$ cat src/rtl/reg_writeback_pkg.sv
// ---------------------------------------------------------------------------
// reg_writeback_pkg
//   Shared types and constants for the register-file write-back slice.
//   - REG_IDX_W : width of an architectural register index
//   - REG_X0    : index of the hard-wired zero register
//   - wbreq_t   : a completed result (destination + value) awaiting write-back
//   - port_e    : identifies the result port that last won arbitration
// ---------------------------------------------------------------------------
package reg_writeback_pkg;

  localparam int REG_IDX_W = 5;
  localparam int WB_XLEN   = 32;

  localparam logic [REG_IDX_W-1:0] REG_X0 = {REG_IDX_W{1'b0}};

  typedef struct packed {
    logic [REG_IDX_W-1:0] rd;
    logic [WB_XLEN-1:0]   data;
  } wbreq_t;

  typedef enum logic {
    PORT_A = 1'b0,
    PORT_B = 1'b1
  } port_e;

  // True when the index names the zero register, which is never written.
  function automatic logic is_x0(input logic [REG_IDX_W-1:0] rd);
    return (rd == REG_X0);
  endfunction

endpackage

$ cat src/rtl/reg_writeback_if.sv
// ---------------------------------------------------------------------------
// reg_writeback_if
//   One result channel (valid/ready handshake) from a producer unit to the
//   write-back block. A transfer happens on a cycle where valid && ready.
//   Signals:
//     valid : producer has a completed result (held stable until accepted)
//     rd    : destination register index
//     data  : result value
//     ready : write-back accepts the result this cycle
//   Modports: master = producer side, slave = write-back side.
// ---------------------------------------------------------------------------
interface reg_writeback_if
  import reg_writeback_pkg::*;
#(
  parameter int XLEN = 32
);

  logic                 valid;
  logic [REG_IDX_W-1:0] rd;
  logic [XLEN-1:0]      data;
  logic                 ready;

  modport master (output valid, output rd, output data, input ready);
  modport slave  (input valid, input rd, input data, output ready);

endinterface

$ cat src/rtl/reg_writeback_rr_arb2.sv
// ---------------------------------------------------------------------------
// reg_writeback_rr_arb2
//   Two-way round-robin arbiter. A single requester is always granted; when
//   both request, the one not granted last wins. The last-grant flop only
//   moves on a real grant and resets to B so that A wins the first tie.
//   Ports:
//     clk, rstn : clock, asynchronous active-low reset
//     req[1:0]  : requests, bit 0 = port A, bit 1 = port B
//     gnt[1:0]  : one-hot grant (combinational from req and last-grant)
// ---------------------------------------------------------------------------
module reg_writeback_rr_arb2
  import reg_writeback_pkg::*;
(
  input  logic       clk,
  input  logic       rstn,
  input  logic [1:0] req,
  output logic [1:0] gnt
);

  port_e last_r;

  // Grant selection: lone requester wins, a tie goes to the port not granted last.
  always_comb begin
    gnt = 2'b00;
    case (req)
      2'b01:   gnt = 2'b01;
      2'b10:   gnt = 2'b10;
      2'b11:   gnt = (last_r == PORT_B) ? 2'b01 : 2'b10;
      default: gnt = 2'b00;
    endcase
  end

  // Last-grant history, updated only when a grant is actually given.
  always_ff @(posedge clk or negedge rstn) begin
    if (!rstn) begin
      last_r <= PORT_B;
    end else if (gnt[1]) begin
      last_r <= PORT_B;
    end else if (gnt[0]) begin
      last_r <= PORT_A;
    end
  end

endmodule

$ cat src/rtl/reg_writeback.sv
// ---------------------------------------------------------------------------
// reg_writeback
//   Write side of the register file. Arbitrates completed results from the
//   execution unit (port a) and the memory unit (port b) onto the single,
//   registered regf write port, and keeps a per-register pending scoreboard
//   that decode queries for RAW/WAW stalls.
//   Ports:
//     clk, rstn          : clock, asynchronous active-low reset
//     issue_valid/rd     : decode issues an instruction that will write rd
//     issue_ready        : issue accepted (no WAW conflict on rd)
//     q_rs1, q_rs2       : decode source-operand queries
//     hazard             : a queried source has a pending write
//     a, b               : result channels (exec, mem), slave side
//     w_enable/addr/data : registered regf write port
// ---------------------------------------------------------------------------
module reg_writeback
  import reg_writeback_pkg::*;
#(
  parameter int XLEN = 32,
  parameter int NREG = 32
) (
  input  logic                 clk,
  input  logic                 rstn,
  input  logic                 issue_valid,
  input  logic [REG_IDX_W-1:0] issue_rd,
  output logic                 issue_ready,
  input  logic [REG_IDX_W-1:0] q_rs1,
  input  logic [REG_IDX_W-1:0] q_rs2,
  output logic                 hazard,
  reg_writeback_if.slave       a,
  reg_writeback_if.slave       b,
  output logic                 w_enable,
  output logic [REG_IDX_W-1:0] w_addr,
  output logic [XLEN-1:0]      w_data
);

  logic [1:0]           req_s;
  logic [1:0]           gnt_s;
  wbreq_t               sel_s;
  logic                 wr_fire_s;
  logic                 issue_ready_s;
  logic                 issue_fire_s;
  logic                 hazard_s;
  logic [NREG-1:0]      busy_r;
  logic [NREG-1:0]      busy_nxt_s;
  logic                 w_enable_r;
  logic [REG_IDX_W-1:0] w_addr_r;
  logic [XLEN-1:0]      w_data_r;

  assign req_s = {b.valid, a.valid};

  reg_writeback_rr_arb2 u_arb (
    .clk  (clk),
    .rstn (rstn),
    .req  (req_s),
    .gnt  (gnt_s)
  );

  assign a.ready = gnt_s[0];
  assign b.ready = gnt_s[1];

  // Result mux: forward the granted port's destination and value.
  always_comb begin
    sel_s = '{rd: a.rd, data: a.data};
    if (gnt_s[1]) begin
      sel_s = '{rd: b.rd, data: b.data};
    end else begin
      sel_s = '{rd: a.rd, data: a.data};
    end
  end

  // A granted result to x0 is consumed but never reaches regf.
  assign wr_fire_s = (|gnt_s) && !is_x0(sel_s.rd);

  // WAW check on issue; x0 never stalls.
  always_comb begin
    issue_ready_s = 1'b1;
    if (issue_valid && !is_x0(issue_rd)) begin
      issue_ready_s = ~busy_r[issue_rd];
    end else begin
      issue_ready_s = 1'b1;
    end
  end

  assign issue_fire_s = issue_valid && issue_ready_s && !is_x0(issue_rd);

  // RAW check for decode source operands.
  always_comb begin
    hazard_s = 1'b0;
    if ((!is_x0(q_rs1) && busy_r[q_rs1]) || (!is_x0(q_rs2) && busy_r[q_rs2])) begin
      hazard_s = 1'b1;
    end else begin
      hazard_s = 1'b0;
    end
  end

  // Scoreboard next state. A pending bit clears only after its regf write
  // cycle; issue of that same rd is refused while the bit is still set, so
  // the set and clear can never target one register on the same edge.
  always_comb begin
    busy_nxt_s = busy_r;
    if (w_enable_r) begin
      busy_nxt_s[w_addr_r] = 1'b0;
    end else begin
      busy_nxt_s[w_addr_r] = busy_r[w_addr_r];
    end
    if (issue_fire_s) begin
      busy_nxt_s[issue_rd] = 1'b1;
    end else begin
      busy_nxt_s[issue_rd] = busy_nxt_s[issue_rd];
    end
    busy_nxt_s[0] = 1'b0;
  end

  // Scoreboard register.
  always_ff @(posedge clk or negedge rstn) begin
    if (!rstn) begin
      busy_r <= {NREG{1'b0}};
    end else begin
      busy_r <= busy_nxt_s;
    end
  end

  // regf write port register; address and data hold when nothing is written.
  always_ff @(posedge clk or negedge rstn) begin
    if (!rstn) begin
      w_enable_r <= 1'b0;
      w_addr_r   <= REG_X0;
      w_data_r   <= {XLEN{1'b0}};
    end else begin
      w_enable_r <= wr_fire_s;
      if (wr_fire_s) begin
        w_addr_r <= sel_s.rd;
        w_data_r <= sel_s.data;
      end
    end
  end

  assign issue_ready = issue_ready_s;
  assign hazard      = hazard_s;
  assign w_enable    = w_enable_r;
  assign w_addr      = w_addr_r;
  assign w_data      = w_data_r;

endmodule

$ cat src/flat_wrapper.sv
// flat-port wrapper written by rule: the top's interface ports become plain ports
module reg_writeback_flat import reg_writeback_pkg::*;
#(
  parameter int XLEN = 32,
  parameter int NREG = 32
)
  (clk, rstn, issue_valid, issue_rd, issue_ready, q_rs1, q_rs2, hazard, w_enable, w_addr, w_data, a_valid, a_rd, a_data, a_ready, b_valid, b_rd, b_data, b_ready);
  reg_writeback_if #(.XLEN(XLEN)) a_i ();
  reg_writeback_if #(.XLEN(XLEN)) b_i ();
  input  logic clk;
  input  logic rstn;
  input  logic issue_valid;
  input  logic [REG_IDX_W-1:0] issue_rd;
  output logic issue_ready;
  input  logic [REG_IDX_W-1:0] q_rs1;
  input  logic [REG_IDX_W-1:0] q_rs2;
  output logic hazard;
  output logic w_enable;
  output logic [REG_IDX_W-1:0] w_addr;
  output logic [XLEN-1:0] w_data;
  input wire logic [$bits(a_i.valid)-1:0] a_valid;
  input wire logic [$bits(a_i.rd)-1:0] a_rd;
  input wire logic [$bits(a_i.data)-1:0] a_data;
  output wire logic [$bits(a_i.ready)-1:0] a_ready;
  input wire logic [$bits(b_i.valid)-1:0] b_valid;
  input wire logic [$bits(b_i.rd)-1:0] b_rd;
  input wire logic [$bits(b_i.data)-1:0] b_data;
  output wire logic [$bits(b_i.ready)-1:0] b_ready;
  assign a_i.valid = a_valid;
  assign a_i.rd = a_rd;
  assign a_i.data = a_data;
  assign a_ready = a_i.ready;
  assign b_i.valid = b_valid;
  assign b_i.rd = b_rd;
  assign b_i.data = b_data;
  assign b_ready = b_i.ready;
  reg_writeback #(.XLEN(XLEN), .NREG(NREG)) u_core (.clk(clk), .rstn(rstn), .issue_valid(issue_valid), .issue_rd(issue_rd), .issue_ready(issue_ready), .q_rs1(q_rs1), .q_rs2(q_rs2), .hazard(hazard), .a(a_i), .b(b_i), .w_enable(w_enable), .w_addr(w_addr), .w_data(w_data));
endmodule
$ cat config.mk
export PLATFORM = ihp-sg13g2
export DESIGN_NAME = reg_writeback_flat
export DESIGN_NICKNAME = d
export VERILOG_FILES = /design/src/rtl/reg_writeback_pkg.sv /design/src/rtl/reg_writeback_if.sv /design/src/rtl/reg_writeback_rr_arb2.sv /design/src/rtl/reg_writeback.sv /design/src/flat_wrapper.sv
export SDC_FILE = /design/constraint.sdc
export NUM_CORES = 1
export LEC_CHECK = 0
export ABC_AREA = 1
export BUFFER_PORTS_ARGS = -buffer_cell sg13g2_buf_2
export CORE_MARGIN = 20
export CORE_UTILIZATION = 30
export CTS_BUF_LIST = sg13g2_buf_8 sg13g2_buf_16
export CTS_CLUSTER_DIAMETER = 40
export CTS_CLUSTER_SIZE = 6
export DETAILED_ROUTE_END_ITERATION = 16
export SLEW_MARGIN = 25
export SYNTH_ARGS = -nofsm -noshare
export SYNTH_HDL_FRONTEND = slang
export SYNTH_SLANG_ARGS = --single-unit
$ cat constraint.sdc
create_clock -name clk -period 1.1 [get_ports clk]
set_input_delay 0.165 -clock clk [delete_from_list [all_inputs] [get_ports clk]]
set_output_delay 0.165 -clock clk [all_outputs]
set_load 0.01 [all_outputs]
Yosys cells after proc, flatten, opt, wreduce, memory -nomap -nowiden
Cells that the tools add are included.
{ "totals": {"wordCells": 62, "out_inout_bits": 42, "inputBits": 94, "reg_bits": 70} }
{ "op_classes": {"n_bitwise": 4, "n_lt_le_gt_ge": 6, "n_eq_ne": 3, "n_reduce_logical": 19, "muxes": 25} }
{ "op_table": {"columns": ["cell", "n"], "rows": [
  ["32-bit bitwise mux", 2],
  ["32-bit two-way mux", 2],
  ["37-bit two-way mux", 1],
  ["32-bit bitwise AND", 1],
  ["32-bit NOT", 1],
  ["32-bit bitwise OR", 1],
  ["1-bit binary-select mux with 5-bit select", 5],
  ["5-bit by 6-bit < comparator with 1-bit output, second input constant", 4],
  ["5-bit zero test", 4],
  ["1-bit two-way mux", 11],
  ["1-bit demux with 5-bit select", 2],
  ["5-bit by 1-bit >= comparator with 1-bit output, second input constant", 2],
  ["1-bit logical AND", 8],
  ["2-bit one-hot mux with 3 select lines", 1],
  ["2-bit equality test, second input constant", 2],
  ["1-bit zero test", 4],
  ["2-bit by 1-bit equality test with 1-bit output, second input constant", 1],
  ["2-bit two-way mux", 1],
  ["2-bit nonzero test", 1],
  ["2-bit OR reduction", 1],
  ["1-bit logical OR", 1],
  ["1-bit NOT", 1]
]} }

Longest topological paths before layout
Gate-level depths: netlist (run 1).
{ "depth": {"depth_word": 11, "ltp_mapped": 14, "depth_no_buf": 11} }

By module
Synthesis (run 1) repeated with hierarchy kept, for this count alone.
{ "hier_totals": {"hier_cells": 643, "hier_area_um2": 8433.2} }
{ "modules_own_cells": {"columns": ["module", "instances", "cells_each", "seq_area_each_um2", "area_each_um2"], "rows": [
  ["reg_writeback", 1, 634, 3380.2, 8295.3],
  ["reg_writeback_rr_arb2", 1, 9, 49.0, 137.9]
]} }

Worst setup path after synthesis (run 1)
Ideal clock, no wire load.
{ "synth_timing": {"kind": "input to output", "from": "in issue_rd[1]", "to": "out issue_ready", "path_buffers": 4, "t_arrival_ps": 1030, "cell_stages": 14, "path_slack_ps": -95, "t_required_ps": 935, "cell_sequence": "buf_4 -> nand2_1 -> buf_4 -> inv_2 -> nand2_1 -> nand2_1 -> nor2_1 -> nor2_1 -> nor2_1 -> nor2b_1 -> buf_2 -> buf_8 -> nand2_1 -> nand2b_1"} }
{ "synth_via": {"elab_chain_len": 4, "word_cells_on_any_way": 7, "cone_classes": "3 x mux; 1 x bitwise; 3 x reduce/logical"} }
{ "synth_lines": {"columns": ["element", "line_no", "source"], "rows": [
  ["from (decl)", "flat_wrapper.sv:13", "input logic [REG_IDX_W-1:0] issue_rd;"],
  ["1-bit binary-select mux with 5-bit select / 5-bit zero test (equally long branches)", "reg_writeback.sv:79, reg_writeback_pkg.sv:28", null],
  ["1-bit two-way mux (implied by the code) / 1-bit zero test (equally long branches)", "reg_writeback.sv:79, reg_writeback.sv:78", null],
  ["1-bit NOT / 1-bit logical AND (equally long branches)", "reg_writeback.sv:79, reg_writeback.sv:78", null],
  ["1-bit two-way mux *", "reg_writeback.sv:78", "if (issue_valid && !is_x0(issue_rd)) begin"],
  ["to (decl)", "flat_wrapper.sv:14", "output logic issue_ready;"]
]} }
Mark *: on every way between the ends. The rest lies on a longest branch, timed or not. The select of a mux whose other input is x is not followed.

Final worst setup path (run 1)
{ "layout_timing": {"from": "in issue_rd[0]", "to": "out issue_ready"} }
Same word-level chain as after synthesis.

==> impl_metrics.tcl, run 1 <==
set metrics [dict create \
    dieArea_sq_um 43400 \
    drt-wirelength-per-cell_um 25.4 \
    cts_htree_levels 4 \
    cts.clk_slew.worst_paths_ns 0.03 \
    top_layer "Metal5" \
    tightest_slew_ns 0.250 \
    n_tap_cell 0 \
    summed_instance_area_of_the_synthesized_netlist_sq_um 8500 \
    fmax_mhz 747 \
    drv_slew 0 \
    vias_per_cell 5.59 \
    grt_start_max_net_pins 17 \
    worst_hold_path_type "in2async" \
    power.share.clock_pct 28.5 \
    report.final.hold_viol_count 0 \
    timing.final.ws_setup_ns -0.239 \
    layoutNonFillerInstCount 928 \
    boundaryPins 136 \
    share_seq_of_total_power_pct 45.1 \
    grt.overflow.total 0 \
    area_growth_syn_to_layout_pct 46.1 \
    outcome "finished with violations" \
    detailedRoute.firstIterationViolations 226 \
    grt_pass1_wl_um 34900 \
    netlist_instances 646 \
    leakage_uw 1.03 \
    min_period_ns 1.34 \
    ys_types 19 \
    worstPathRequired_ns 0.94 \
    metal2Wirelength_um 11200 \
    clk-insertion-delay-late_ns 0.30 \
    average_instance_area_after_synthesis_sq_um 13.2 \
    gr-usage-all-layers_pct 7.18 \
    crit_share_post_route_pct 122 \
    critical-path-top-cell-by-count "nor2_1" \
    power_density_nw_per_um2 878 \
    grt_setup_unrepaired "yes" \
    vias_in_the_first_global_route 5249 \
    critical_path.max_stage_delay_ns 0.16 \
    timing.critical_path.max_delay_family "simple AND/OR/NAND/NOR gates" \
    report.final.setup_viol 55 \
    wl_metal3_um 11500 \
    tns_ns -5.32 \
    core_area_sq_um 27300 \
    power.share.switching_pct 25.3 \
    fin_nets 1014 \
    worst-endpoint-arrival_ns 1.17 \
    metal4_wirelength_um 958 \
    placed_cells 875 \
    clockBufferDepth 2 \
    power_switching_uw 2760 \
    timing.critical_path.to_type "output pin" \
    tritoncts "built" \
    number_of_antenna_violations_at_the_first_check_in_global_routing 0 \
    drive_above_1_share_pct 33.4 \
    hpwl_um 18400 \
    cts_root_buf "buf_8" \
    route.final.wire_length_um 23600 \
    failed_checks "fanout limit, setup timing" \
    placementRows 43 \
    clock_sinks 70 \
    maxCapViolCount 0 \
    max-slew-margin-rel_pct 90.0 \
    routed-via-count 5188 \
    cell_internal_pwr_uw 8140 \
    detail_route.first_pass.iterations 5 \
    chipHeight_um 208 \
    ir_drop_mv 16.1 \
    power.combinational.fraction_pct 26.4 \
    crit_path_buffers_inverters 4 \
    floorplan.die.width_um 208 \
    crit_chain "buf_4 > buf_2 > nor2_2 > buf_1 > nand2_1 > nand2_1 > nor2_1 > nor2_1 > nor2_1 > nor2b_2 > nand2_2 > nand2b_1 > buf_2" \
    ff_latch_count_synth 70 \
    synth_sequential_area_ratio_pct 40.4 \
    critPathLaunchType "primary input" \
    floorplan.initialDensity_pct 31.1 \
    place.gp.congestion 0.626 \
    number_of_port_buffers 135 \
    clock-skew-final_ns 0.00707 \
    max_fanout_violation_count 1 \
    ant_nets 0 \
    total_clock_buffers_created_by_cts 17 \
    drcViolationCount 0 \
    slowest_stage "nor2b_2" \
    net_count_of_the_mapped_netlist 740 \
    synthesis_warnings 1 \
    setup.worst_path.class "in2out" \
    diodes 0 \
    worst_path_fanout_max 8 \
]
[final cells by class]
type	instances	area (sq um)
Clock inverter	10	54.4
Inverter	43	261
Fill cell	1662	14900
Clock buffer	17	749
Timing Repair Buffer	297	3350
Multi-Input combinational cell	491	4540
Sequential cell	70	3450
[synthesized netlist by cell type]
cell	number	share of area [%]
nand2_2	10	1.3
nand2b_1	6	0.64
nand2_1	181	15
inv_2	4	0.34
nor2_2	3	0.38
inv_1	39	2.5
buf_8	7	1.9
o21ai_1	49	5.2
dfrbpq_1	70	40
nor3_1	3	0.32
buf_1	23	2.0
nor2b_1	4	0.43
a21oi_1	19	2.0
nor2_1	49	4.2
mux2_1	32	6.8
buf_4	5	0.85
a22oi_1	5	0.64
nand3_1	130	14
buf_2	7	0.75
[sequential cells by signal, indices dropped and copies added, names as in the netlist]
| signal | flops |
|---|---|
| u_core.busy_r | 31 |
| u_core.u_arb.last_r | 1 |
| u_core.w_addr | 5 |
| u_core.w_data | 32 |
| u_core.w_enable | 1 |
[cells by family after synthesis]
group,count (synthesis),share of synthesized area [%]
multiplexers,32,6.83
AND/OR/NAND/NOR,386,36.6
flip-flops,70,40.4
buffers and inverters,85,8.35
AO/OA/AOI/OAI,73,7.90
[worst paths after layout]
check	startpoint	to	cells past startpoint	slack (ns)
max	issue_rd[0]	issue_ready	13	-0.24
min in group clk	b_data[28]	u_core.w_data[28]	4	0.15
max reg2reg	u_core.u_arb.last_r	u_core.w_data[13]	10	-0.15
min reg2reg	u_core.w_data[20]	u_core.w_data[20]	2	0.28
min	rstn	u_core.w_data[0]	1	0.07
max in group asynchronous	rstn	u_core.busy_r[8]	3	0.66
[cell usage in the layout (no fill, tap or decap)]
cell type / instances
a22oi_1: 5
inv_2: 8
dfrbpq_1: 56
nor2b_1: 3
nand3_1: 130
nor2_2: 8
nand2_1: 141
buf_2: 171
nor2b_2: 1
nand2_2: 50
nand2b_1: 6
inv_1: 44
buf_8: 21
mux2_1: 32
buf_4: 4
nor2_1: 44
a21oi_1: 17
dfrbpq_2: 14
nor3_1: 3
o21ai_1: 49
inv_8: 1
buf_16: 30
buf_1: 88
a21oi_2: 2
[metrics by stage]
step / utilization [%] / setup WS (ns) / area (sq um) / total power [uW] / hold slack (ns)
3_3_place_gp: 38.4 / -0.285 / 10500 / 7030 / 0.275
4_1_cts: 43.5 / -0.204 / 11900 / 10500 / 0.0597
2_1_floorplan: - / -0.0624 / 8590 / 5960 / 0.262
3_5_place_dp: 38.4 / -0.315 / 10500 / 7050 / 0.282
5_1_grt: 45.5 / -0.312 / 12400 / 11300 / 0.0501
6_report: 45.5 / -0.239 / 12400 / 10900 / 0.0688
[routing by layer]
metal / vias up / GRT usage (%)
Metal5: - / 0
Metal4: 2 / 0.124
Metal3: 156 / 12.8
Metal2: 2290 / 16.2
Metal1: 2740 / -
[power groups by stage]
stage	Sequential (uW)	Combinational (uW)	Clock [uW]
2_1_floorplan	4790	1170	0
4_1_cts	4860	2520	3150
3_5_place_dp	4840	2220	0
3_3_place_gp	4830	2190	0
6_report	4910	2880	3110
5_1_grt	4980	3130	3240
[timing repair]
action                     in CTS  in global routing
setup endpoints to repair      63                 72
resized for setup              86                 64
pin swaps                      16                 59
setup buffers                  22                  9
hold buffers                    0                  0
Power figures use the tool's default switching activity.
==> inputs of run 2 (changes only) <==
--- a/config.mk
+++ b/config.mk
@@ -6,13 +6,13 @@
 export NUM_CORES = 1
 export LEC_CHECK = 0
 export ABC_AREA = 1
-export BUFFER_PORTS_ARGS = -buffer_cell sg13g2_buf_2
 export CORE_MARGIN = 20
 export CORE_UTILIZATION = 30
 export CTS_BUF_LIST = sg13g2_buf_8 sg13g2_buf_16
 export CTS_CLUSTER_DIAMETER = 40
 export CTS_CLUSTER_SIZE = 6
 export DETAILED_ROUTE_END_ITERATION = 16
+export DONT_BUFFER_PORTS = 1
 export SLEW_MARGIN = 25
 export SYNTH_ARGS = -nofsm -noshare
 export SYNTH_HDL_FRONTEND = slang
==> impl_metrics.tcl, run 2 (same netlist as run 1, synthesis figures left out) <==
set metrics [dict create \
    drcViolationCount 0 \
    metal4_wirelength_um 765 \
    cts.clk_slew.worst_paths_ns 0.03 \
    worst_path_fanout_max 8 \
    vias_per_cell 6.02 \
    worst-endpoint-arrival_ns 1.50 \
    leakage_uw 1.11 \
    clock-skew-final_ns 0.00701 \
    ant_nets 0 \
    mostFrequentLayoutCells "139 x nand2_1, 130 x nand3_1, 78 x buf_1" \
    diodes 0 \
    place_worst_setup_slack_ns -0.236 \
    power.share.clock_pct 30.2 \
    boundaryPins 136 \
    report.final.hold_viol_count 11 \
    grt_start_max_net_pins 63 \
    vias_in_the_first_global_route 4523 \
    power.combinational.fraction_pct 22.4 \
    ir_drop_mv 13.8 \
    timing.critical_path.to_type "register" \
    min_period_ns 1.33 \
    total_clock_buffers_created_by_cts 17 \
    failed_checks "hold timing, fanout limit, setup timing" \
    n_tap_cell 0 \
    timing.final.ws_setup_ns -0.228 \
    detailedRoute.firstIterationViolations 288 \
    clk-insertion-delay-late_ns 0.30 \
    worst_hold_slack_ns -0.0147 \
    clockBufferDepth 2 \
    outcome "finished with violations" \
    layout.cells.most_common "nand2_1" \
    placementRows 43 \
    dieArea_sq_um 43400 \
    largest_register_ff_count 32 \
    wl_metal3_um 11200 \
    floorplan.initialDensity_pct 31.1 \
    power.share.switching_pct 24.6 \
    crit_share_post_route_pct 121 \
    max-slew-margin-rel_pct 89.6 \
    route.final.wire_length_um 22200 \
    cts_root_buf "buf_8" \
    drv_slew 0 \
    tightest_slew_ns 0.260 \
    drt-wirelength-per-cell_um 28.8 \
    maxCapViolCount 0 \
    tritoncts "built" \
    number_of_port_buffers 0 \
    layoutNonFillerInstCount 769 \
    share_seq_of_total_power_pct 47.4 \
    worstPathRequired_ns 1.28 \
    cts_htree_levels 4 \
    grt_pass1_wl_um 32300 \
    grt_setup_unrepaired "yes" \
    area_growth_syn_to_layout_pct 27.6 \
    max_fanout_violation_count 1 \
    core_area_sq_um 27300 \
    hpwl_um 16800 \
    worst_hold_path_type "in2async" \
    clock_sinks 70 \
    report.final.setup_viol 45 \
    place.gp.congestion 0.643 \
    routed-via-count 4630 \
    floorplan.die.width_um 208 \
    critPathLaunchType "register" \
    drive_above_1_share_pct 20.7 \
    grt.overflow.total 0 \
    power_switching_uw 2540 \
    placed_cells 703 \
    setup.worst_path.class "reg2reg" \
    fmax_mhz 753 \
    number_of_antenna_violations_at_the_first_check_in_global_routing 0 \
    cell_internal_pwr_uw 7790 \
    chipHeight_um 208 \
    fin_nets 855 \
    gr-usage-all-layers_pct 6.78 \
    detail_route.first_pass.iterations 5 \
    power_density_nw_per_um2 953 \
    metal2Wirelength_um 10200 \
]
==> run 2: metal layers <==
metal | GRT usage, % | vias to the layer above | share of wire [%]
Metal4 | 0 | 0 | 3.5
Metal5 | 0 | - | 0
Metal2 | 15.1 | 2080 | 46
Metal3 | 12.2 | 128 | 51
Metal1 | - | 2422 | -
==> run 2: power groups by stage <==
stage               logic, uW  registers [uW]  clock network (uW)
floorplan                1170            4790                   0
global route             2550            4970                3270
CTS                      2080            4870                3160
global placement         1770            4880                   0
detailed placement       1790            4880                   0
finish                   2320            4900                3120
==> run 2: layout make-up <==
| class | instances | area, sq um |
|---|---|---|
| inverters | 43 | 274 |
| multi-input cells | 491 | 4560 |
| repair buffers | 138 | 1760 |
| flip-flops and latches | 70 | 3450 |
| fillers | 1699 | 16500 |
| clock inverters | 10 | 54.4 |
| clock buffers | 17 | 749 |
==> run 2: worst max-delay path: stages, from the launching register on <==
cell	delay [ns]
dfrbpq_2	0.18
o21ai_1	0.14
buf_2	0.12
buf_1	0.08
o21ai_1	0.09
nor2_1	0.07
nand3_1	0.12
buf_2	0.11
buf_8	0.10
buf_2	0.10
nand3_1	0.04
nand2_1	0.06
==> run 2: final timing paths <==
kind / to / start / cells after the start / slack, ns
setup / recovery: u_core.w_data[16] / u_core.u_arb.last_r / 11 / -0.23
hold / removal: u_core.w_addr[4] / rstn / 0 / -0.01
setup reg to reg: u_core.w_data[16] / u_core.u_arb.last_r / 11 / -0.23
hold reg to reg: u_core.busy_r[6] / u_core.busy_r[6] / 2 / 0.32
max in group asynchronous: u_core.w_data[25] / rstn / 2 / 0.40
min in group clk: u_core.u_arb.last_r / b_valid / 3 / 0.01
==> run 2: metrics by stage <==
stage                     hold WS (ns)  TNS [ns]  utilization (%)  cell area [sq um]  power [uW]
after global placement           0.296     -9.54             32.8               8960        6650
final                          -0.0147     -8.04             39.7              10800       10300
after CTS                     0.000118     -8.14             38.1              10400       10100
after detailed placement         0.292    -11.05             32.8               8960        6670
after global routing            0.0175    -11.43             39.7              10800       10800
after floorplan                  0.262     -1.38                -               8590        5960
==> run 2: repair_timing <==
action,in CTS,in global routing
endpoints found under the hold margin,9,0
pin swaps,16,26
hold buffers,2,0
setup endpoints to repair,63,72
setup buffers,34,12
gates resized for setup,70,64
